The PDK used here is ASAP7 with modified .lib files: the timing, capacitance and power values were changed, while the .lef, .gds and wire RC files are unchanged. All results below are for the modified .lib, and differ from what the original PDK gives.

==> config.mk <==
export PLATFORM = asap7
export DESIGN_NAME = mmio_uart
export DESIGN_NICKNAME = d
export VERILOG_FILES = /design/src/rtl/mmio_uart.sv
export SDC_FILE = /design/constraint.sdc
export NUM_CORES = 1
export LEC_CHECK = 0
export BC_NLDM_LIB_FILES = /design/modified/asap7sc7p5t_AO_RVT_FF_nldm_211120.lib /design/modified/asap7sc7p5t_INVBUF_RVT_FF_nldm_220122.lib /design/modified/asap7sc7p5t_OA_RVT_FF_nldm_211120.lib /design/modified/asap7sc7p5t_SIMPLE_RVT_FF_nldm_211120.lib /design/modified/asap7sc7p5t_SEQ_RVT_FF_nldm_220123.lib
export BUFFER_PORTS_ARGS = -buffer_cell BUFx2_ASAP7_75t_R
export CAP_MARGIN = 20
export CORE_MARGIN = 1
export CORE_UTILIZATION = 45
export CORNER = BC
export CTS_BUF_LIST = BUFx2_ASAP7_75t_R BUFx4_ASAP7_75t_R BUFx8_ASAP7_75t_R
export CTS_CLUSTER_DIAMETER = 8
export DETAILED_ROUTE_END_ITERATION = 8
export PLACE_DENSITY_LB_ADDON = 0.15
export SYNTH_ARGS = -nofsm -noshare
export SYNTH_HDL_FRONTEND = slang
export SYNTH_SLANG_ARGS = --single-unit
==> constraint.sdc <==
# times in ps, capacitances in fF
create_clock -name clk -period 1163 [get_ports clk]
set_input_delay 232.6 -clock clk [delete_from_list [all_inputs] [get_ports clk]]
set_output_delay 232.6 -clock clk [all_outputs]
set_load 1 [all_outputs]
==> src/rtl/mmio_uart.sv <==
// Memory-mapped 8N1 UART for the I/O bank: TX/RX FIFOs, sticky status flags, programmable baud divider.
// Define UART_LOOPBACK_EN to make BAUDDIV[16] (LOOP) writable and route txd back into the receiver.
module mmio_uart #(
  parameter int          TX_DEPTH    = 8,
  parameter int          RX_DEPTH    = 8,
  parameter logic [15:0] DEFAULT_DIV = 16'd434
) (
  input  logic        clk,
  input  logic        rst,
  input  logic        en,
  input  logic [3:0]  memWrite,
  input  logic [10:0] addr,
  input  logic [31:0] wdata,
  output logic [31:0] rdata,
  output logic        txd,
  input  logic        rxd
);

  localparam int TXW = $clog2(TX_DEPTH);
  localparam int RXW = $clog2(RX_DEPTH);
  localparam logic [TXW:0] TX_FULL = TX_DEPTH[TXW:0];
  localparam logic [RXW:0] RX_FULL = RX_DEPTH[RXW:0];

  typedef enum logic [1:0] {IDLE, START, DATA, STOP} uartState_e;

  logic [7:0]     txMem_r [TX_DEPTH];
  logic [TXW-1:0] txWr_r, txRd_r;
  logic [TXW:0]   txCount_r;
  logic [7:0]     rxMem_r [RX_DEPTH];
  logic [RXW-1:0] rxWr_r, rxRd_r;
  logic [RXW:0]   rxCount_r;
  logic [15:0]    baud_r, effDiv_s;
  logic           rxOvr_r, frErr_r, txOvf_r;
  uartState_e     txState_r, rxState_r;
  logic [15:0]    txDiv_r, txCnt_r, rxDiv_r, rxCnt_r;
  logic [2:0]     txBit_r, rxBit_r;
  logic [7:0]     txByte_r, rxShift_r;
  logic           txd_r, sync1_r, sync2_r, prev_r, rxIn_s, loopBit_s;
  logic           txPushReq_s, txPush_s, txPop_s, txOvfSet_s, txFull_s, txNotEmpty_s;
  logic           rxPop_s, rxPush_s, rxOvrSet_s, frErrSet_s, rxStop_s, rxFull_s, rxNotEmpty_s;
  logic           statWr_s, baudSel_s, unusedBits_s;
  logic [4:0]     txCount5_s, rxCount5_s;
  logic [31:0]    status_s;

  assign effDiv_s     = (baud_r < 16'd2) ? 16'd2 : baud_r;
  assign baudSel_s    = en && (addr[1:0] == 2'd3);
  assign statWr_s     = en && memWrite[0] && (addr[1:0] == 2'd2);

  assign txFull_s     = (txCount_r == TX_FULL);
  assign txNotEmpty_s = (txCount_r != '0);
  assign txPushReq_s  = en && memWrite[0] && (addr[1:0] == 2'd0);
  assign txPop_s      = txNotEmpty_s &&
                        ((txState_r == IDLE) || ((txState_r == STOP) && (txCnt_r == 16'd0)));
  // A pop in the same cycle frees the slot, so a push to a full FIFO still lands.
  assign txPush_s     = txPushReq_s && (!txFull_s || txPop_s);
  assign txOvfSet_s   = txPushReq_s && !txPush_s;

  assign rxFull_s     = (rxCount_r == RX_FULL);
  assign rxNotEmpty_s = (rxCount_r != '0);
  assign rxPop_s      = en && (memWrite == 4'b0000) && (addr[1:0] == 2'd1) && rxNotEmpty_s;
  assign rxStop_s     = (rxState_r == STOP) && (rxCnt_r == 16'd0);
  assign rxPush_s     = rxStop_s && sync2_r && (!rxFull_s || rxPop_s);
  assign rxOvrSet_s   = rxStop_s && sync2_r && rxFull_s && !rxPop_s;
  assign frErrSet_s   = rxStop_s && !sync2_r;

  assign txCount5_s   = 5'(txCount_r);
  assign rxCount5_s   = 5'(rxCount_r);
  assign status_s     = {16'b0, rxCount5_s[3:0], txCount5_s[3:0], 1'b0, txOvf_r, frErr_r, rxOvr_r,
                         rxFull_s, !rxNotEmpty_s, !txNotEmpty_s && (txState_r == IDLE), txFull_s};
  assign txd          = txd_r;

`ifdef UART_LOOPBACK_EN
  logic loop_r;
  assign loopBit_s    = loop_r;
  assign rxIn_s       = loop_r ? txd_r : rxd;
  assign unusedBits_s = ^{addr[10:2], wdata[31:17], memWrite[3], txCount5_s[4], rxCount5_s[4]};

  // LOOP bit of BAUDDIV
  always_ff @(posedge clk or negedge rst) begin
    if (!rst) begin
      loop_r <= 1'b0;
    end else if (baudSel_s && memWrite[2]) begin
      loop_r <= wdata[16];
    end
  end
`else
  assign loopBit_s    = 1'b0;
  assign rxIn_s       = rxd;
  assign unusedBits_s = ^{addr[10:2], wdata[31:16], memWrite[3:2], txCount5_s[4], rxCount5_s[4]};
`endif

  // FIFO storage (no reset needed; occupancy is tracked by the counters)
  always_ff @(posedge clk) begin
    if (txPush_s) txMem_r[txWr_r] <= wdata[7:0];
    if (rxPush_s) rxMem_r[rxWr_r] <= rxShift_r;
  end

  // FIFO pointers and counts
  always_ff @(posedge clk or negedge rst) begin
    if (!rst) begin
      txWr_r <= '0; txRd_r <= '0; txCount_r <= '0;
      rxWr_r <= '0; rxRd_r <= '0; rxCount_r <= '0;
    end else begin
      if (txPush_s) txWr_r <= txWr_r + 1'b1;
      if (txPop_s)  txRd_r <= txRd_r + 1'b1;
      if (rxPush_s) rxWr_r <= rxWr_r + 1'b1;
      if (rxPop_s)  rxRd_r <= rxRd_r + 1'b1;
      txCount_r <= txCount_r + (TXW+1)'(txPush_s) - (TXW+1)'(txPop_s);
      rxCount_r <= rxCount_r + (RXW+1)'(rxPush_s) - (RXW+1)'(rxPop_s);
    end
  end

  // Sticky flags (set wins over a same-cycle W1C) and baud divider
  always_ff @(posedge clk or negedge rst) begin
    if (!rst) begin
      rxOvr_r <= 1'b0; frErr_r <= 1'b0; txOvf_r <= 1'b0;
      baud_r  <= DEFAULT_DIV;
    end else begin
      rxOvr_r <= (rxOvr_r && !(statWr_s && wdata[4])) || rxOvrSet_s;
      frErr_r <= (frErr_r && !(statWr_s && wdata[5])) || frErrSet_s;
      txOvf_r <= (txOvf_r && !(statWr_s && wdata[6])) || txOvfSet_s;
      if (baudSel_s && memWrite[0]) baud_r[7:0]  <= wdata[7:0];
      if (baudSel_s && memWrite[1]) baud_r[15:8] <= wdata[15:8];
    end
  end

  // Transmitter; each state lasts txDiv_r clocks, divider frozen per frame
  always_ff @(posedge clk or negedge rst) begin
    if (!rst) begin
      txState_r <= IDLE; txd_r <= 1'b1; txDiv_r <= 16'd2; txCnt_r <= 16'd0;
      txBit_r <= 3'd0; txByte_r <= 8'd0;
    end else begin
      case (txState_r)
        IDLE, STOP: begin
          if (txState_r == STOP && txCnt_r != 16'd0) begin
            txCnt_r <= txCnt_r - 16'd1;
          end else if (txPop_s) begin
            txByte_r <= txMem_r[txRd_r]; txDiv_r <= effDiv_s; txCnt_r <= effDiv_s - 16'd1;
            txd_r <= 1'b0; txState_r <= START;
          end else begin
            txd_r <= 1'b1; txState_r <= IDLE;
          end
        end
        START: begin
          if (txCnt_r != 16'd0) begin
            txCnt_r <= txCnt_r - 16'd1;
          end else begin
            txCnt_r <= txDiv_r - 16'd1; txd_r <= txByte_r[0]; txBit_r <= 3'd0; txState_r <= DATA;
          end
        end
        DATA: begin
          if (txCnt_r != 16'd0) begin
            txCnt_r <= txCnt_r - 16'd1;
          end else begin
            txCnt_r <= txDiv_r - 16'd1;
            if (txBit_r == 3'd7) begin
              txd_r <= 1'b1; txState_r <= STOP;
            end else begin
              txBit_r <= txBit_r + 3'd1; txd_r <= txByte_r[txBit_r + 3'd1];
            end
          end
        end
        default: begin
          txState_r <= IDLE; txd_r <= 1'b1;
        end
      endcase
    end
  end

  // rxd synchronizer plus one extra stage for falling-edge detection
  always_ff @(posedge clk or negedge rst) begin
    if (!rst) begin
      sync1_r <= 1'b1; sync2_r <= 1'b1; prev_r <= 1'b1;
    end else begin
      sync1_r <= rxIn_s; sync2_r <= sync1_r; prev_r <= sync2_r;
    end
  end

  // Receiver; half-bit wait after the start edge, then full-bit sampling
  always_ff @(posedge clk or negedge rst) begin
    if (!rst) begin
      rxState_r <= IDLE; rxDiv_r <= 16'd2; rxCnt_r <= 16'd0; rxBit_r <= 3'd0; rxShift_r <= 8'd0;
    end else begin
      case (rxState_r)
        IDLE: begin
          if (prev_r && !sync2_r) begin
            rxDiv_r <= effDiv_s; rxCnt_r <= {1'b0, effDiv_s[15:1]} - 16'd1; rxState_r <= START;
          end
        end
        START: begin
          if (rxCnt_r != 16'd0) begin
            rxCnt_r <= rxCnt_r - 16'd1;
          end else if (sync2_r) begin
            rxState_r <= IDLE;
          end else begin
            rxCnt_r <= rxDiv_r - 16'd1; rxBit_r <= 3'd0; rxState_r <= DATA;
          end
        end
        DATA: begin
          if (rxCnt_r != 16'd0) begin
            rxCnt_r <= rxCnt_r - 16'd1;
          end else begin
            rxShift_r[rxBit_r] <= sync2_r; rxCnt_r <= rxDiv_r - 16'd1;
            if (rxBit_r == 3'd7) rxState_r <= STOP;
            else                 rxBit_r <= rxBit_r + 3'd1;
          end
        end
        STOP: begin
          if (rxCnt_r != 16'd0) rxCnt_r <= rxCnt_r - 16'd1;
          else                  rxState_r <= IDLE;
        end
        default: rxState_r <= IDLE;
      endcase
    end
  end

  // Read-data mux
  always_comb begin
    rdata = 32'b0;
    if (en) begin
      case (addr[1:0])
        2'd1:    rdata = rxNotEmpty_s ? {23'b0, 1'b1, rxMem_r[rxRd_r]} : 32'b0;
        2'd2:    rdata = status_s;
        2'd3:    rdata = {15'b0, loopBit_s, baud_r};
        default: rdata = 32'b0;
      endcase
    end else begin
      rdata = 32'b0;
    end
  end

endmodule

==> asap7_excerpts/config.mk <==
# From asap7/config.mk (excerpt)
# The design's config.mk overrides what is set with ?=.
export DONT_USE_CELLS          = *x1p*_ASAP7* *xp*_ASAP7*
export DONT_USE_CELLS          += SDF* ICG*
export IO_PLACER_H             ?= M4
export IO_PLACER_V             ?= M5
export MIN_ROUTING_LAYER       ?= M2
export MIN_CLK_ROUTING_LAYER   ?= M4
export MAX_ROUTING_LAYER       ?= M7
==> asap7_excerpts/tech.lef <==
# From asap7/lef/asap7_tech_1x_201209.lef (excerpt)
LAYER M2
  TYPE ROUTING ;
  DIRECTION HORIZONTAL ;
  WIDTH 0.018 ;
  PITCH 0.045 0.036 ;
END M2
LAYER M3
  TYPE ROUTING ;
  DIRECTION VERTICAL ;
  PITCH 0.036 ;
  WIDTH 0.018 ;
END M3
LAYER M4
  TYPE ROUTING ;
  DIRECTION HORIZONTAL ;
  PITCH 0.048 ;
  WIDTH 0.024 ;
END M4
LAYER M5
  TYPE ROUTING ;
  DIRECTION VERTICAL ;
  PITCH 0.048 ;
  WIDTH 0.024 ;
END M5
LAYER M6
  TYPE ROUTING ;
  DIRECTION HORIZONTAL ;
  PITCH 0.064 ;
  WIDTH 0.032 ;
END M6
LAYER M7
  TYPE ROUTING ;
  DIRECTION VERTICAL ;
  PITCH 0.064 ;
  WIDTH 0.032 ;
  TYPE ROUTING ;
  DIRECTION VERTICAL ;
END M7
# From asap7/lef/asap7sc7p5t_28_R_1x_220121a.lef (excerpt)
SITE asap7sc7p5t
  CLASS CORE ;
  SIZE 0.054 BY 0.270 ;
END asap7sc7p5t
==> asap7_excerpts/setRC.tcl <==
# From asap7/setRC.tcl (excerpt)
# Resistance in kohm and capacitance in fF, per um of wire. Final timing uses extracted values instead.
set_layer_rc -layer M2 -resistance 4.62311E-02 -capacitance 1.84542E-01
set_layer_rc -layer M3 -resistance 3.63251E-02 -capacitance 1.53955E-01
set_layer_rc -layer M4 -resistance 2.03083E-02 -capacitance 1.89434E-01
set_layer_rc -layer M5 -resistance 1.93005E-02 -capacitance 1.71593E-01
set_layer_rc -layer M6 -resistance 1.18619E-02 -capacitance 1.76146E-01
set_layer_rc -layer M7 -resistance 1.25311E-02 -capacitance 1.47030E-01
set_wire_rc -signal -resistance 3.23151E-02 -capacitance 1.73323E-01
set_wire_rc -clock -resistance 5.13971E-02 -capacitance 1.44549E-01
==> asap7_excerpts/modified/cells.lib <==
/* modified .lib (not the original values) */
/* Excerpt of the modified library that the flow read. It holds, for a selection of cell families,
   the type with the most instances after synthesis of the first run. It also covers part of the
   worst setup path after synthesis of the first run. Some of that path's arcs have their delay
   table, with only the index points near the path's slews and loads. Where several tables fit an
   arc's edges, the slowest sets its delay; tables that set no delay on this path are left out.
   Further tables are examples, with their first few index points only. Units and nominal
   conditions, the same in each file, are given once. Everything else is left out. */
/* /design/modified/asap7sc7p5t_AO_RVT_FF_nldm_211120.lib (modified) */
library (asap7sc7p5t_AO_RVT_FF_nldm_211120) {
  delay_model : table_lookup;
  capacitive_load_unit (1,ff);
  leakage_power_unit : "1pW";
  time_unit : "1ps";
  voltage_unit : "1V";
  nom_voltage : 0.77;
  lu_table_template (delay_template_7x7_x1) {
    variable_1 : input_net_transition;
    variable_2 : total_output_net_capacitance;
  }
  cell (AO21x1_ASAP7_75t_R) {
    area : 0.08748;
    leakage_power () {
      value : 214.88;
    }
    pin (Y) {
      direction : output;
      function : "(A1 * A2) + (B)";
    }
    pin (A1) {
      direction : input;
      capacitance : 0.849411;
    }
    pin (A2) {
      direction : input;
      capacitance : 0.868817;
    }
    pin (B) {
      direction : input;
      capacitance : 0.869214;
    }
  }
  cell (AO32x1_ASAP7_75t_R) {
    area : 0.11664;
    pin (Y) {
      direction : output;
      function : "(A1 * A2 * A3) + (B1 * B2)";
      timing () {
        related_pin : "B1";
        timing_sense : positive_unate;
        timing_type : combinational;
        when : "(A1 * A2 * !A3 * B2)";
        cell_fall (delay_template_7x7_x1) {
          index_1 ("5, 10");
          index_2 ("0.72, 1.44, 2.88");
          values ( \
            "21.8613, 24.4679, 28.87", \
            "23.2573, 25.892, 30.274" \
          );
        }
      }
    }
    pin (A1) {
      direction : input;
      capacitance : 0.761628;
    }
    pin (A2) {
      direction : input;
      capacitance : 0.64354;
    }
    pin (A3) {
      direction : input;
      capacitance : 0.708904;
    }
    pin (B1) {
      direction : input;
      capacitance : 0.665695;
    }
    pin (B2) {
      direction : input;
      capacitance : 0.607032;
    }
  }
}
/* /design/modified/asap7sc7p5t_INVBUF_RVT_FF_nldm_220122.lib (modified) */
library (asap7sc7p5t_INVBUF_RVT_FF_nldm_211120) {
  lu_table_template (delay_template_7x7_x1) {
    variable_1 : input_net_transition;
    variable_2 : total_output_net_capacitance;
  }
  cell (BUFx2_ASAP7_75t_R) {
    area : 0.0729;
    leakage_power () {
      value : 205.269;
    }
    pin (Y) {
      direction : output;
      function : "A";
      timing () {
        related_pin : "A";
        timing_sense : positive_unate;
        timing_type : combinational;
        cell_rise (delay_template_7x7_x1) {
          index_1 ("5, 10");
          index_2 ("1.44, 2.88");
          values ( \
            "14.373, 16.9633", \
            "16.1, 18.6837" \
          );
        }
      }
    }
    pin (A) {
      direction : input;
      capacitance : 0.854022;
    }
  }
  cell (INVx1_ASAP7_75t_R) {
    area : 0.04374;
    leakage_power () {
      value : 57.0784;
    }
    pin (Y) {
      direction : output;
      function : "!A";
      timing () {
        related_pin : "A";
        timing_sense : negative_unate;
        timing_type : combinational;
        cell_fall (delay_template_7x7_x1) {
          index_1 ("5, 10");
          index_2 ("5.76, 11.52, 23.04");
          values ( \
            "17.8751, 32.3786, 61.3342", \
            "19.5923, 34.0687, 63.0199" \
          );
        }
      }
    }
    pin (A) {
      direction : input;
      capacitance : 0.683716;
    }
  }
}
/* /design/modified/asap7sc7p5t_OA_RVT_FF_nldm_211120.lib (modified) */
library (asap7sc7p5t_OA_RVT_FF_nldm_211120) {
  lu_table_template (delay_template_7x7_x1) {
    variable_1 : input_net_transition;
    variable_2 : total_output_net_capacitance;
  }
  cell (OA21x2_ASAP7_75t_R) {
    area : 0.10206;
    leakage_power () {
      value : 282.959;
    }
    pin (Y) {
      direction : output;
      function : "(A1 * B) + (A2 * B)";
      timing () {
        related_pin : "A1";
        timing_sense : positive_unate;
        timing_type : combinational;
        cell_rise (delay_template_7x7_x1) {
          index_1 ("5, 10");
          index_2 ("1.44, 2.88, 5.76");
          values ( \
            "24.4592, 28.4166, 35.1954", \
            "26.7446, 30.703, 37.4765" \
          );
        }
      }
    }
    pin (A1) {
      direction : input;
      capacitance : 0.834782;
    }
    pin (A2) {
      direction : input;
      capacitance : 0.875462;
    }
    pin (B) {
      direction : input;
      capacitance : 0.859033;
    }
  }
}
/* /design/modified/asap7sc7p5t_SIMPLE_RVT_FF_nldm_211120.lib (modified) */
library (asap7sc7p5t_SIMPLE_RVT_FF_nldm_250407) {
  lu_table_template (delay_template_7x7) {
    variable_1 : input_net_transition;
    variable_2 : total_output_net_capacitance;
  }
  power_lut_template (power_template_7x7) {
    variable_1 : input_transition_time;
    variable_2 : total_output_net_capacitance;
  }
  cell (AND2x2_ASAP7_75t_R) {
    area : 0.08748;
    cell_leakage_power : 129.773;
    leakage_power () {
      value : 129.773;
    }
    pin (Y) {
      direction : output;
      function : "(A * B)";
      timing () {
        related_pin : "A";
        timing_sense : positive_unate;
        timing_type : combinational;
        cell_fall (delay_template_7x7) {
          index_1 ("40, 80");
          index_2 ("1.44, 2.88");
          values ( \
            "42.3879, 46.3712", \
            "54.9926, 59.3084" \
          );
        }
      }
      timing () {
        related_pin : "B";
        timing_sense : positive_unate;
        timing_type : combinational;
        cell_fall (delay_template_7x7) {
          index_1 ("5, 10, 20");
          index_2 ("1.44, 2.88");
          values ( \
            "23.5407, 27.3317", \
            "26.3158, 30.1072", \
            "31.7206, 35.4861" \
          );
        }
      }
      internal_power () {
        related_pin : "B";
        rise_power (power_template_7x7) {
          index_1 ("5, 10, 20");
          index_2 ("1.44, 2.88");
          values ( \
            "0.421556, 0.435633", \
            "0.415182, 0.427487", \
            "0.40716, 0.414771" \
          );
        }
      }
    }
    pin (A) {
      direction : input;
      capacitance : 0.656011;
    }
    pin (B) {
      direction : input;
      capacitance : 0.669333;
    }
  }
  cell (FAx1_ASAP7_75t_R) {
    area : 0.20412;
    cell_leakage_power : 213.782;
    leakage_power () {
      value : 213.782;
    }
    pin (CON) {
      direction : output;
      function : "(!A * !B) + (!A * !CI) + (!B * !CI)";
      timing () {
        related_pin : "A";
        timing_sense : negative_unate;
        timing_type : combinational;
        cell_rise (delay_template_7x7) {
          index_1 ("5, 10, 20");
          index_2 ("0.72, 1.44, 2.88");
          values ( \
            "15.1698, 19.2521, 27.3269", \
            "16.6324, 20.7284, 28.8273", \
            "19.308, 23.4038, 31.523" \
          );
        }
      }
    }
    pin (SN) {
      direction : output;
      function : "(A * B * !CI) + (A * !B * CI) + (!A * B * CI) + (!A * !B * !CI)";
    }
    pin (A) {
      direction : input;
      capacitance : 2.26804;
    }
    pin (B) {
      direction : input;
      capacitance : 2.4886;
    }
    pin (CI) {
      direction : input;
      capacitance : 1.83293;
    }
  }
  cell (NAND2x1_ASAP7_75t_R) {
    area : 0.08748;
    cell_leakage_power : 101.502;
    leakage_power () {
      value : 101.502;
    }
    pin (Y) {
      direction : output;
      function : "(!A) + (!B)";
      timing () {
        related_pin : "A";
        timing_sense : negative_unate;
        timing_type : combinational;
        cell_rise (delay_template_7x7) {
          index_1 ("5, 10, 20");
          index_2 ("0.72, 1.44, 2.88");
          values ( \
            "8.29779, 10.4402, 14.6048", \
            "10.0516, 12.2068, 16.3997", \
            "13.1549, 15.7193, 20.0775" \
          );
        }
      }
      internal_power () {
        related_pin : "B";
        rise_power (power_template_7x7) {
          index_1 ("5, 10, 20");
          index_2 ("0.72, 1.44");
          values ( \
            "0.196834, 0.215203", \
            "0.179524, 0.195461", \
            "0.173405, 0.182939" \
          );
        }
      }
    }
    pin (A) {
      direction : input;
      capacitance : 1.55373;
    }
    pin (B) {
      direction : input;
      capacitance : 1.55599;
    }
  }
  cell (NOR2x1_ASAP7_75t_R) {
    area : 0.08748;
    cell_leakage_power : 130.279;
    leakage_power () {
      value : 130.279;
    }
    pin (Y) {
      direction : output;
      function : "(!A * !B)";
      timing () {
        related_pin : "A";
        timing_sense : negative_unate;
        timing_type : combinational;
        cell_rise (delay_template_7x7) {
          index_1 ("5, 10");
          index_2 ("0.72, 1.44");
          values ( \
            "7.68816, 9.82867", \
            "9.06912, 11.278" \
          );
        }
      }
    }
    pin (A) {
      direction : input;
      capacitance : 1.48164;
    }
    pin (B) {
      direction : input;
      capacitance : 1.5017;
    }
  }
  cell (OR3x1_ASAP7_75t_R) {
    area : 0.08748;
    cell_leakage_power : 195.85;
    leakage_power () {
      value : 195.85;
    }
    pin (Y) {
      direction : output;
      function : "(A) + (B) + (C)";
      timing () {
        related_pin : "A";
        timing_sense : positive_unate;
        timing_type : combinational;
        cell_rise (delay_template_7x7) {
          index_1 ("5, 10, 20");
          index_2 ("0.72, 1.44, 2.88");
          values ( \
            "9.18669, 11.1008, 14.6885", \
            "10.4808, 12.3974, 15.992", \
            "12.2485, 14.1927, 17.8365" \
          );
        }
      }
    }
    pin (A) {
      direction : input;
      capacitance : 0.660232;
    }
    pin (B) {
      direction : input;
      capacitance : 0.619319;
    }
    pin (C) {
      direction : input;
      capacitance : 0.652731;
    }
  }
  cell (TIEHIx1_ASAP7_75t_R) {
    area : 0.04374;
    cell_leakage_power : 1.30592;
    leakage_power () {
      value : 1.30592;
    }
    pin (H) {
      direction : output;
      function : "1";
    }
  }
  cell (XNOR2x2_ASAP7_75t_R) {
    area : 0.16038;
    cell_leakage_power : 243.897;
    leakage_power () {
      value : 243.897;
    }
    pin (Y) {
      direction : output;
      function : "(A * B) + (!A * !B)";
      timing () {
        related_pin : "A";
        timing_sense : non_unate;
        timing_type : combinational;
        cell_rise (delay_template_7x7) {
          index_1 ("5, 10");
          index_2 ("1.44, 2.88");
          values ( \
            "30.6882, 34.044", \
            "32.3982, 35.762" \
          );
        }
      }
    }
    pin (A) {
      direction : input;
      capacitance : 1.46102;
    }
    pin (B) {
      direction : input;
      capacitance : 1.36936;
    }
  }
}
/* /design/modified/asap7sc7p5t_SEQ_RVT_FF_nldm_220123.lib (modified) */
library (asap7sc7p5t_SEQ_RVT_FF_nldm_220123) {
  lu_table_template (delay_template_7x7) {
    variable_1 : input_net_transition;
    variable_2 : total_output_net_capacitance;
  }
  power_lut_template (passive_power_template_7x1) {
    variable_1 : input_transition_time;
  }
  cell (DFFASRHQNx1_ASAP7_75t_R) {
    area : 0.37908;
    leakage_power () {
      value : 411.849;
    }
    pin (QN) {
      direction : output;
      function : "IQN";
      timing () {
        related_pin : "CLK";
        timing_sense : non_unate;
        timing_type : rising_edge;
        cell_rise (delay_template_7x7) {
          index_1 ("5, 10");
          index_2 ("0.72, 1.44");
          values ( \
            "57.6325, 63.1422", \
            "59.996, 65.5216" \
          );
        }
      }
    }
    pin (CLK) {
      direction : input;
      capacitance : 0.533341;
      internal_power () {
        when : "(!D * !RESETN * !SETN * !QN)";
        rise_power (passive_power_template_7x1) {
          index_1 ("5, 10");
          values ( \
            "0.36795, 0.362626" \
          );
        }
      }
    }
    pin (D) {
      direction : input;
      capacitance : 0.660835;
    }
    pin (RESETN) {
      direction : input;
      capacitance : 0.851084;
    }
    pin (SETN) {
      direction : input;
      capacitance : 1.23433;
    }
    ff (IQN,IQNN) {
      clear : "!SETN";
      clocked_on : "CLK";
      next_state : "!D";
      preset : "!RESETN";
    }
  }
}
# results with the modified .lib
## Cells and area after synthesis of the first run, for the excerpt's cell types

Cells by type:

| cell | number | area of all instances (µm²) |
|---|---|---|
| NAND2x1 | 159 | 13.909 |
| AND2x2 | 135 | 11.810 |
| DFFASRHQNx1 | 133 | 50.418 |
| INVx1 | 123 | 5.380 |
| AO21x1 | 109 | 9.535 |
| OA21x2 | 102 | 10.410 |
| BUFx2 | 95 | 6.926 |
| NOR2x1 | 70 | 6.124 |
| XNOR2x2 | 57 | 9.142 |
| OR3x1 | 56 | 4.899 |
| AO32x1 | 12 | 1.400 |
| FAx1 | 2 | 0.408 |
| TIEHIx1 | 1 | 0.044 |
| types not in the excerpt (34) | 606 | 93.137 |
| total | 1660 | 223.541 |

## Slew, load and delay along the worst setup path after synthesis of the first run

Ideal clock, no wire load.

- Kind: input-to-output
- Input arrival: 232.6 ps

Arc by arc:

| cell | arc | edges | input slew (ps) | output load (fF) | cell delay (ps) |
|---|---|---|---|---|---|
| INVx1 | A to Y | rise to fall | 0.0 | 9.60 | 25.9 |
| AND2x2 | A to Y | fall to fall | 52.4 | 0.87 | 44.7 |
| AO21x1 | B to Y | fall to fall | 12.7 | 0.67 | 17.7 |
| AO32x1 | B1 to Y | fall to fall | 8.3 | 0.67 | 22.6 |
| AND2x2 | B to Y | fall to fall | 9.4 | 1.00 | 24.8 |

- Arrival time: 368.2 ps
- Required time: 930.4 ps
- Slack: 562.2 ps

# results with the modified .lib
==> flow_summary.yaml, run 1 <==
sta:
  slew-limit-headroom_pct: 14.3
  hold_viol: 0
  post-route-period-util_pct: 62.7
  worst_pin_slew_ps: 274
  drv_slew: 0
  setup_viol: 0
  period_minus_slack_ps: 729
  fin_skew_ps: 6.58
  grt_setup_unrepaired: "false"
  tns_ps: 0
  fmax_mhz: 1370
synthesis:
  synthAdderAreaFrac_pct: 0.300
  synth_compound_area_share_pct: 23.7
  yosysSeqAreaShare_pct: 39.3
  async_reset_ff_share_pct: 51.0
  netlist.area_leader.share_pct: 22.6
  synth.area.top_cells: "DFFASRHQNx1, DFFHQNx1, NAND2x1"
  synth_comb_area_leader: "simple AND/OR/NAND/NOR gates"
  synth.avg_cell_area_um2: 0.135
  synth_xor_area_share_pct: 5.52
  yosys.cell_types.count: 47
  postSynthCellCount: 1660
  yosys.area_share.simple_pct: 24.3
  ys_ff_latch: 261
  yosys.area.top_type: "DFFASRHQNx1"
  ys.flop_type: "DFFASRHQNx1"
  ys_warn_count: 1
  syn_area_um2: 224
worst_setup_path:
  path_cells: "INVx1 -> OA211x2 -> OR3x1 -> AO33x2 -> AND2x2 -> BUFx2"
  slowest_delay_ps: 141
  required_ps: 930
  worstPathMaxFanout: 19
  reg2reg_depth: 8
  cp-start-kind: "flip-flop"
  cp_num_cells: 6
  slowest_stage: "DFFASRHQNx1"
  critPathBufInv: 2
  crit_type: "reg2out"
  critPathTopFamily: "flip-flops"
  cp-end-kind: "primary output"
  arrival_ps: 497
die:
  initial_utilization_pct: 45.4
  die_w_um: 24.3
  core-area_um2: 493
  io_pins: 84
  die-area_um2: 590
  rows: 82
  die_y_um: 24.3
placed_design:
  place_congestion: 0.549
  dpl.hpwl_um: 3230
  placedCellCount: 1889
  io_buffers: 42
status:
  status: "complete, no violations"
cts:
  cts_made_buffers: 28
  cts_hold_buf: 0
  cts_tree: "built"
  worstSkewPairLatency_ps: 82
  postCtsSetupBuffers: 0
  clock-sinks: 261
  cts_resized: 0
  ctsHtreeMaxLevel: 1
  clk_path_buf_depth: 3
  clkTransAtPathRegs_ps: 15
  cts_root_buf: "BUFx8"
final_layout:
  instances_no_fill: 1942
  final_cell_mix: "NAND2x1, AND2x2, DFFASRHQNx1, TIEHIx1, DFFHQNx1"
  layout.nets: 1809
  syn_to_final_growth_pct: 5.44
  drive_above_1_share_pct: 30.2
  diodes: 0
  nFillCells: 2558
  final_util_pct: 47.9
  layout_commonest_cell: "NAND2x1"
power_and_ir_drop:
  peakVddDrop_mv: 1.26
  p_leak_nw: 301
  power_density_nw_per_um2: 5390
  power_mw: 1.27
hold_path:
  hold_class: "reg2reg"
  holdPathStages: 1
global_route:
  use_m3_pct: 19.1
  grt_pass1_wl_um: 7150
  grt_max_degree: 90
  grt_pass1_vias: 13400
  use_m4_pct: 1.54
  grt_use_total_pct: 9.31
  grtUsagem2_pct: 23.2
  gr-total-overflow: 0
  gr-max-usage-layer: "M2"
drt:
  viasPerCell: 7.80
  vias: 15100
  first_iter_violations: 360
  drc: 0
  drt_pass1_iterations: 4
  routed_wl_um: 4610
  drt-wirelength-per-cell_um: 2.37
  ant_nets: 0
run:
  drv_cap: 0
[power by group]
| group | leakage, nW | total [mW] | switching, mW | internal, mW |
|---|---|---|---|---|
| sequential | 69.7 | 0.636 | 0.138 | 0.498 |
| combinational | 218 | 0.402 | 0.197 | 0.205 |
| clock | 13.3 | 0.232 | 0.146 | 0.0858 |
[state kept, by name, summed over array words and instances (netlist names), 3 cells and up]
signal / cells
txRd_r: 3
rxBit_r: 3
txBit_r: 3
txCount_r: 4
rxCount_r: 4
rxCnt_r: 16
txWr_r: 3
txCnt_r: 16
rxDiv_r: 16
baud_r: 16
txMem_r: 64
txByte_r: 8
rxRd_r: 3
rxShift_r: 8
txDiv_r: 16
rxMem_r: 64
rxWr_r: 3
[cell type report]
cell class	count	area, um^2	area share, %
Clock buffer	32	5.60	2.38
Multi-Input combinational cell	1146	120	51.0
Tap cell	164	4.78	2.03
Clock inverter	20	1.74	0.736
Inverter	123	5.38	2.28
Timing Repair Buffer	47	3.75	1.59
Sequential cell	261	87.7	37.2
Tie cell	149	6.52	2.77
[synth_stat cells (38+ instances only)]
cell           n
NOR2x1        70
OA21x2       102
INVx1        123
AND2x2       135
AND4x1        38
OA211x2       85
DFFHQNx1     128
OR3x1         56
AO21x1       109
AND3x1        38
BUFx2         95
XNOR2x2       57
AOI21x1       90
DFFASRHQNx1  133
NAND2x1      159
[metrics by stage]
| stage | worst slack [ps] | hold WS, ps | cell area (um^2) |
|---|---|---|---|
| 5_1_grt | 410 | 51.4 | 236 |
| 4_1_cts | 425 | 48.2 | 235 |
| 3_5_place_dp | 470 | 47.9 | 228 |
| 6_report | 434 | 48.1 | 236 |
| 3_3_place_gp | 470 | 47.1 | 228 |
| 2_1_floorplan | 562 | 46.9 | 230 |
[layer usage]
metal | wire length, um | share of wire, % | up-vias
M7 | 0 | 0 | -
M6 | 0 | 0 | 0
M5 | 107 | 2.3 | 0
M4 | 291 | 6.3 | 83
M3 | 2270 | 49 | 630
M2 | 1940 | 42 | 8692
M1 | - | - | 5744
[final timing paths]
| kind | from | end | slack [ps] |
|---|---|---|---|
| hold / removal | sync1_r | sync2_r | 48 |
| setup reg to reg | txCnt_r[0] | txCount_r[2] | 540 |
| setup / recovery | rxRd_r[1] | rdata[6] | 434 |
| max in group asynchronous | rst | sync2_r | 832 |
| min in group asynchronous | rst | txCnt_r[13] | 140 |
| hold reg to reg | sync1_r | sync2_r | 48 |
[logic make-up (layout without fill, tap and decap cells)]
| kind of cell | count (synthesis) | after routing |
|---|---|---|
| AOI/OAI and AO/OA | 480 | 480 |
| xor gates and xnor gates | 77 | 77 |
| adders and majority gates | 4 | 4 |
| buffers and inverters | 251 | 222 |
| DFF | 261 | 261 |
| other | 2 | 149 |
| and+or+nand+nor | 585 | 585 |
Power figures use the tool's default switching activity.
==> run 2, diff against run 1 <==
- clock period: 1163 -> 690 ps (I/O delays scaled with it)
# results with the modified .lib
==> run 2 against run 1 <==
Via count shrank 0.82%; routed wire length grew 0.63%; non-clock buffer count up 13; critical path type unchanged; highest routed layer unchanged.
==> flow_summary.yaml, run 2 (same netlist as run 1, synthesis figures left out) <==
final_layout:
  reg_top3: "rxMem_r x64, txMem_r x64"
  layout.nets: 1822
  final_cell_mix: "NAND2x1, AND2x2, DFFASRHQNx1, TIEHIx1, INVx1"
  diodes: 0
  fin_area_um2: 237
  drive_above_1_share_pct: 30.4
  layout_commonest_cell: "NAND2x1"
  syn_to_final_growth_pct: 5.86
  nFillCells: 2559
worst_setup_path:
  reg2reg_slack_ps: 143
  path_cells: "BUFx6f -> NAND2x1 -> OA211x2 -> OR3x1 -> AO33x2 -> AND2x2 -> BUFx2"
  required_ps: 552
  slowest_stage: "DFFASRHQNx1"
  reg2reg_depth: 10
  cp-start-kind: "flip-flop"
  worstPathMaxFanout: 31
  cp-end-kind: "primary output"
  crit_type: "reg2out"
  arrival_ps: 443
  slowest_delay_ps: 144
die:
  die-area_um2: 590
  die_w_um: 24.3
  rows: 82
  core-area_um2: 493
  die_y_um: 24.3
  io_pins: 84
  initial_utilization_pct: 45.4
drt:
  drt-m2-wl_um: 1930
  vias: 15000
  ant_nets: 0
  first_iter_violations: 340
  drc: 0
  drt_pass1_iterations: 4
  drt-wirelength-per-cell_um: 2.37
  routed_wl_um: 4640
  wl_m4_um: 294
  wl_m3_um: 2310
  viasPerCell: 7.69
cts:
  cts_tree: "built"
  clk_path_buf_depth: 3
  cts_resized: 0
  clkTransAtPathRegs_ps: 16
  ctsHtreeMaxLevel: 1
  clock-sinks: 261
  cts_root_buf: "BUFx8"
  worstSkewPairLatency_ps: 82
  cts_hold_buf: 0
  postCtsSetupBuffers: 0
  cts_made_buffers: 28
sta:
  tns_ps: 0
  drv_slew: 0
  grt_setup_unrepaired: "false"
  setup_viol: 0
  setup_ws_ps: 109
  worst_pin_slew_ps: 247
  post-route-period-util_pct: 84.2
  period_minus_slack_ps: 581
  fin_skew_ps: 7.78
  slew-limit-headroom_pct: 23.0
  hold_viol: 0
  fmax_mhz: 1720
global_route:
  grt_pass1_vias: 13400
  gr-total-overflow: 0
  grt_use_total_pct: 9.38
  grt_pass1_wl_um: 7200
  grt_max_degree: 65
power_and_ir_drop:
  peakVddDrop_mv: 2.11
  power_density_nw_per_um2: 8980
  power_mw: 2.13
  p_leak_nw: 303
run:
  drv_cap: 0
hold_path:
  hold_class: "reg2reg"
  holdPathStages: 1
placed_design:
  dpl.hpwl_um: 3270
  io_buffers: 42
  pre_cts_slack_ps: 146
  place_area_um2: 230
  place_congestion: 0.544
status:
  status: "complete, no violations"
run 2: path summary, 6_finish.rpt:
kind / start / endpoint
min in group asynchronous: rst / txCnt_r[13]
worst min register to register: sync1_r / sync2_r
worst min-delay path: sync1_r / sync2_r
max in group asynchronous: rst / txDiv_r[1]
worst max-delay path: rxRd_r[0] / rdata[6]
worst max register to register: rxCnt_r[0] / rxCount_r[2]
run 2: area by class of cell:
class	instances	area, um^2	area share, %
multi-input combinational	1146	120	50.8
sequential	261	87.7	37.1
tie	149	6.52	2.75
clock buffer	35	5.57	2.35
inverter	123	5.38	2.27
timing repair buffer	60	4.94	2.09
tap	164	4.78	2.02
clock inverter	17	1.52	0.641
run 2: stage by stage:
step | hold slack [ps] | instances | util, %
after CTS | 43.9 | 1955 | 48.0
after global placement | 47.2 | 1902 | 46.6
after global routing | 44.2 | 1955 | 48.0
after floorplan | 46.9 | 1807 | -
after detailed placement | 48.4 | 1903 | 46.6
final | 48.3 | 1955 | 48.0
run 2: where the power goes:
part	leakage [nW]	switching (mW)	total [mW]	internal, mW
Clock	12.4	0.235	0.373	0.138
Combinational	221	0.345	0.690	0.345
Sequential	69.7	0.223	1.06	0.839
run 2: metal layers:
layer,track usage [%],part of all wire [%]
M2,23.0,42
M3,19.5,50
M4,1.68,6.3
M5,1.43,2.1
M6,0,0
M7,0,0
run 2: worst max-delay path: cells and delay by family (launching register included):
family / cells / cell delay (ps)
flip-flops: 1 / 144
buffers and inverters: 2 / 63
AO/OA/AOI/OAI: 2 / 79
AND/OR/NAND/NOR: 3 / 62
==> run 3, diff against run 2 <==
- clock period: 690 -> 521 ps (I/O delays scaled with it)
# results with the modified .lib
==> run 3 against run 2 <==
Flip-flop and latch count is the same; final area grew 1.2%; setup slack lost 100 ps; sequential power grew 30%; worst hold slack lost 34 ps; clock-buffer cell count shrank 4; register-to-register slack lost 110 ps; non-clock buffer count grew 26; routed wire length grew 1.2%; clock power grew 39%; total power grew 34%.
==> flow_summary.yaml, run 3 (same netlist as run 1, synthesis figures left out) <==
die:
  die_y_um: 24.3
  rows: 82
  die_w_um: 24.3
  core-area_um2: 493
  die-area_um2: 590
  initial_utilization_pct: 45.4
  io_pins: 84
sta:
  setup_viol: 0
  tns_ps: 0
  holdWs_ps: 14.5
  hold_viol: 0
  grt_setup_unrepaired: "false"
  drv_slew: 0
  period_minus_slack_ps: 515
  slew-limit-headroom_pct: 29.3
  fin_skew_ps: 7.42
  fmax_mhz: 1940
  setup_ws_ps: 5.95
  post-route-period-util_pct: 98.9
  worst_pin_slew_ps: 226
status:
  status: "complete, no violations"
worst_setup_path:
  required_ps: 417
  cp-start-kind: "flip-flop"
  arrival_ps: 411
  worstPathMaxFanout: 67
  cp-end-kind: "primary output"
  crit_type: "reg2out"
global_route:
  grt_pass1_wl_um: 7280
  gr-total-overflow: 0
  grt_pass1_vias: 13500
  grt_max_degree: 68
  grt_use_total_pct: 9.50
placed_design:
  dpl.hpwl_um: 3360
  place_area_um2: 232
  place_congestion: 0.561
  pre_cts_slack_ps: 47.1
  placedCellCount: 1929
  io_buffers: 42
final_layout:
  fin_area_um2: 240
  instances_no_fill: 1981
  syn_to_final_growth_pct: 7.16
  final_cell_mix: "NAND2x1, AND2x2, DFFASRHQNx1, TIEHIx1, DFFHQNx1"
  reg_top3: "rxMem_r x64, txMem_r x64"
  layout_commonest_cell: "NAND2x1"
  layout.nets: 1848
  diodes: 0
  drive_above_1_share_pct: 31.8
cts:
  postCtsSetupBuffers: 0
  clkTransAtPathRegs_ps: 16
  clock-sinks: 261
  cts_tree: "built"
  cts_made_buffers: 28
  ctsHtreeMaxLevel: 1
  cts_root_buf: "BUFx8"
  worstSkewPairLatency_ps: 82
  clk_path_buf_depth: 3
power_and_ir_drop:
  p_leak_nw: 309
  peakVddDrop_mv: 2.70
  power_density_nw_per_um2: 11900
drt:
  vias: 15300
  drt-wirelength-per-cell_um: 2.37
  ant_nets: 0
  viasPerCell: 7.73
  routed_wl_um: 4690
  drc: 0
  drt_pass1_iterations: 4
  first_iter_violations: 324
hold_path:
  hold_class: "in2reg"
run:
  drv_cap: 0
## run 3: timing repair
action / in CTS / in global routing
gates resized for setup: 0 / 1
hold buffers: 0 / 0
endpoints found under the setup margin: 0 / 8
## run 3: layout make-up
type	instances	area, um^2
sequential	261	87.7
clock buffer	31	5.42
tie	149	6.52
multi-input combinational	1146	120
fill	2598	253
inverter	123	5.39
clock inverter	21	2.45
timing repair buffer	86	7.04
tap	164	4.78
## run 3: worst max-delay path, stage by stage, from the launching register on
cell and delay (ps):
DFFASRHQNx1 72, BUFx6f 40, OA211x2 78, OR3x1 22
AO33x2 33, AND2x2 28, BUFx2 19
## run 3: report_power, final
| group | internal (mW) | total [mW] | switching [mW] |
|---|---|---|---|
| sequential | 1.11 | 1.38 | 0.270 |
| clock | 0.188 | 0.517 | 0.330 |
| combinational | 0.460 | 0.947 | 0.487 |
| total | 1.76 | 2.85 | 1.09 |
## run 3: final timing paths
kind / from / end / slack [ps] / cells after the start
min: rxd / sync1_r / 14 / 1
max reg2reg: txCnt_r[4] / txDiv_r[15] / 35 / 6
max in group asynchronous: rst / txDiv_r[1] / 372 / 1
min reg2reg: sync1_r / sync2_r / 47 / 1
max: rxRd_r[0] / rdata[6] / 6 / 6
min in group asynchronous: rst / rxDiv_r[9] / 33 / 1
## run 3: metal layers
| layer | vias to the layer above | global-route usage, % | wire length (um) |
|---|---|---|---|
| M7 | - | 0 | 0 |
| M6 | 0 | 0 | 0 |
| M5 | 0 | 1.32 | 91 |
| M4 | 83 | 1.51 | 319 |
| M3 | 673 | 19.8 | 2340 |
| M2 | 8740 | 23.5 | 1940 |
| M1 | 5822 | - | - |
## run 3: metrics by stage
step / power (mW) / utilization [%]
4_1_cts: 2.85 / 48.6
3_3_place_gp: 2.34 / 47.0
6_report: 2.85 / 48.6
3_5_place_dp: 2.35 / 47.0
5_1_grt: 2.94 / 48.6
2_1_floorplan: 2.23 / -
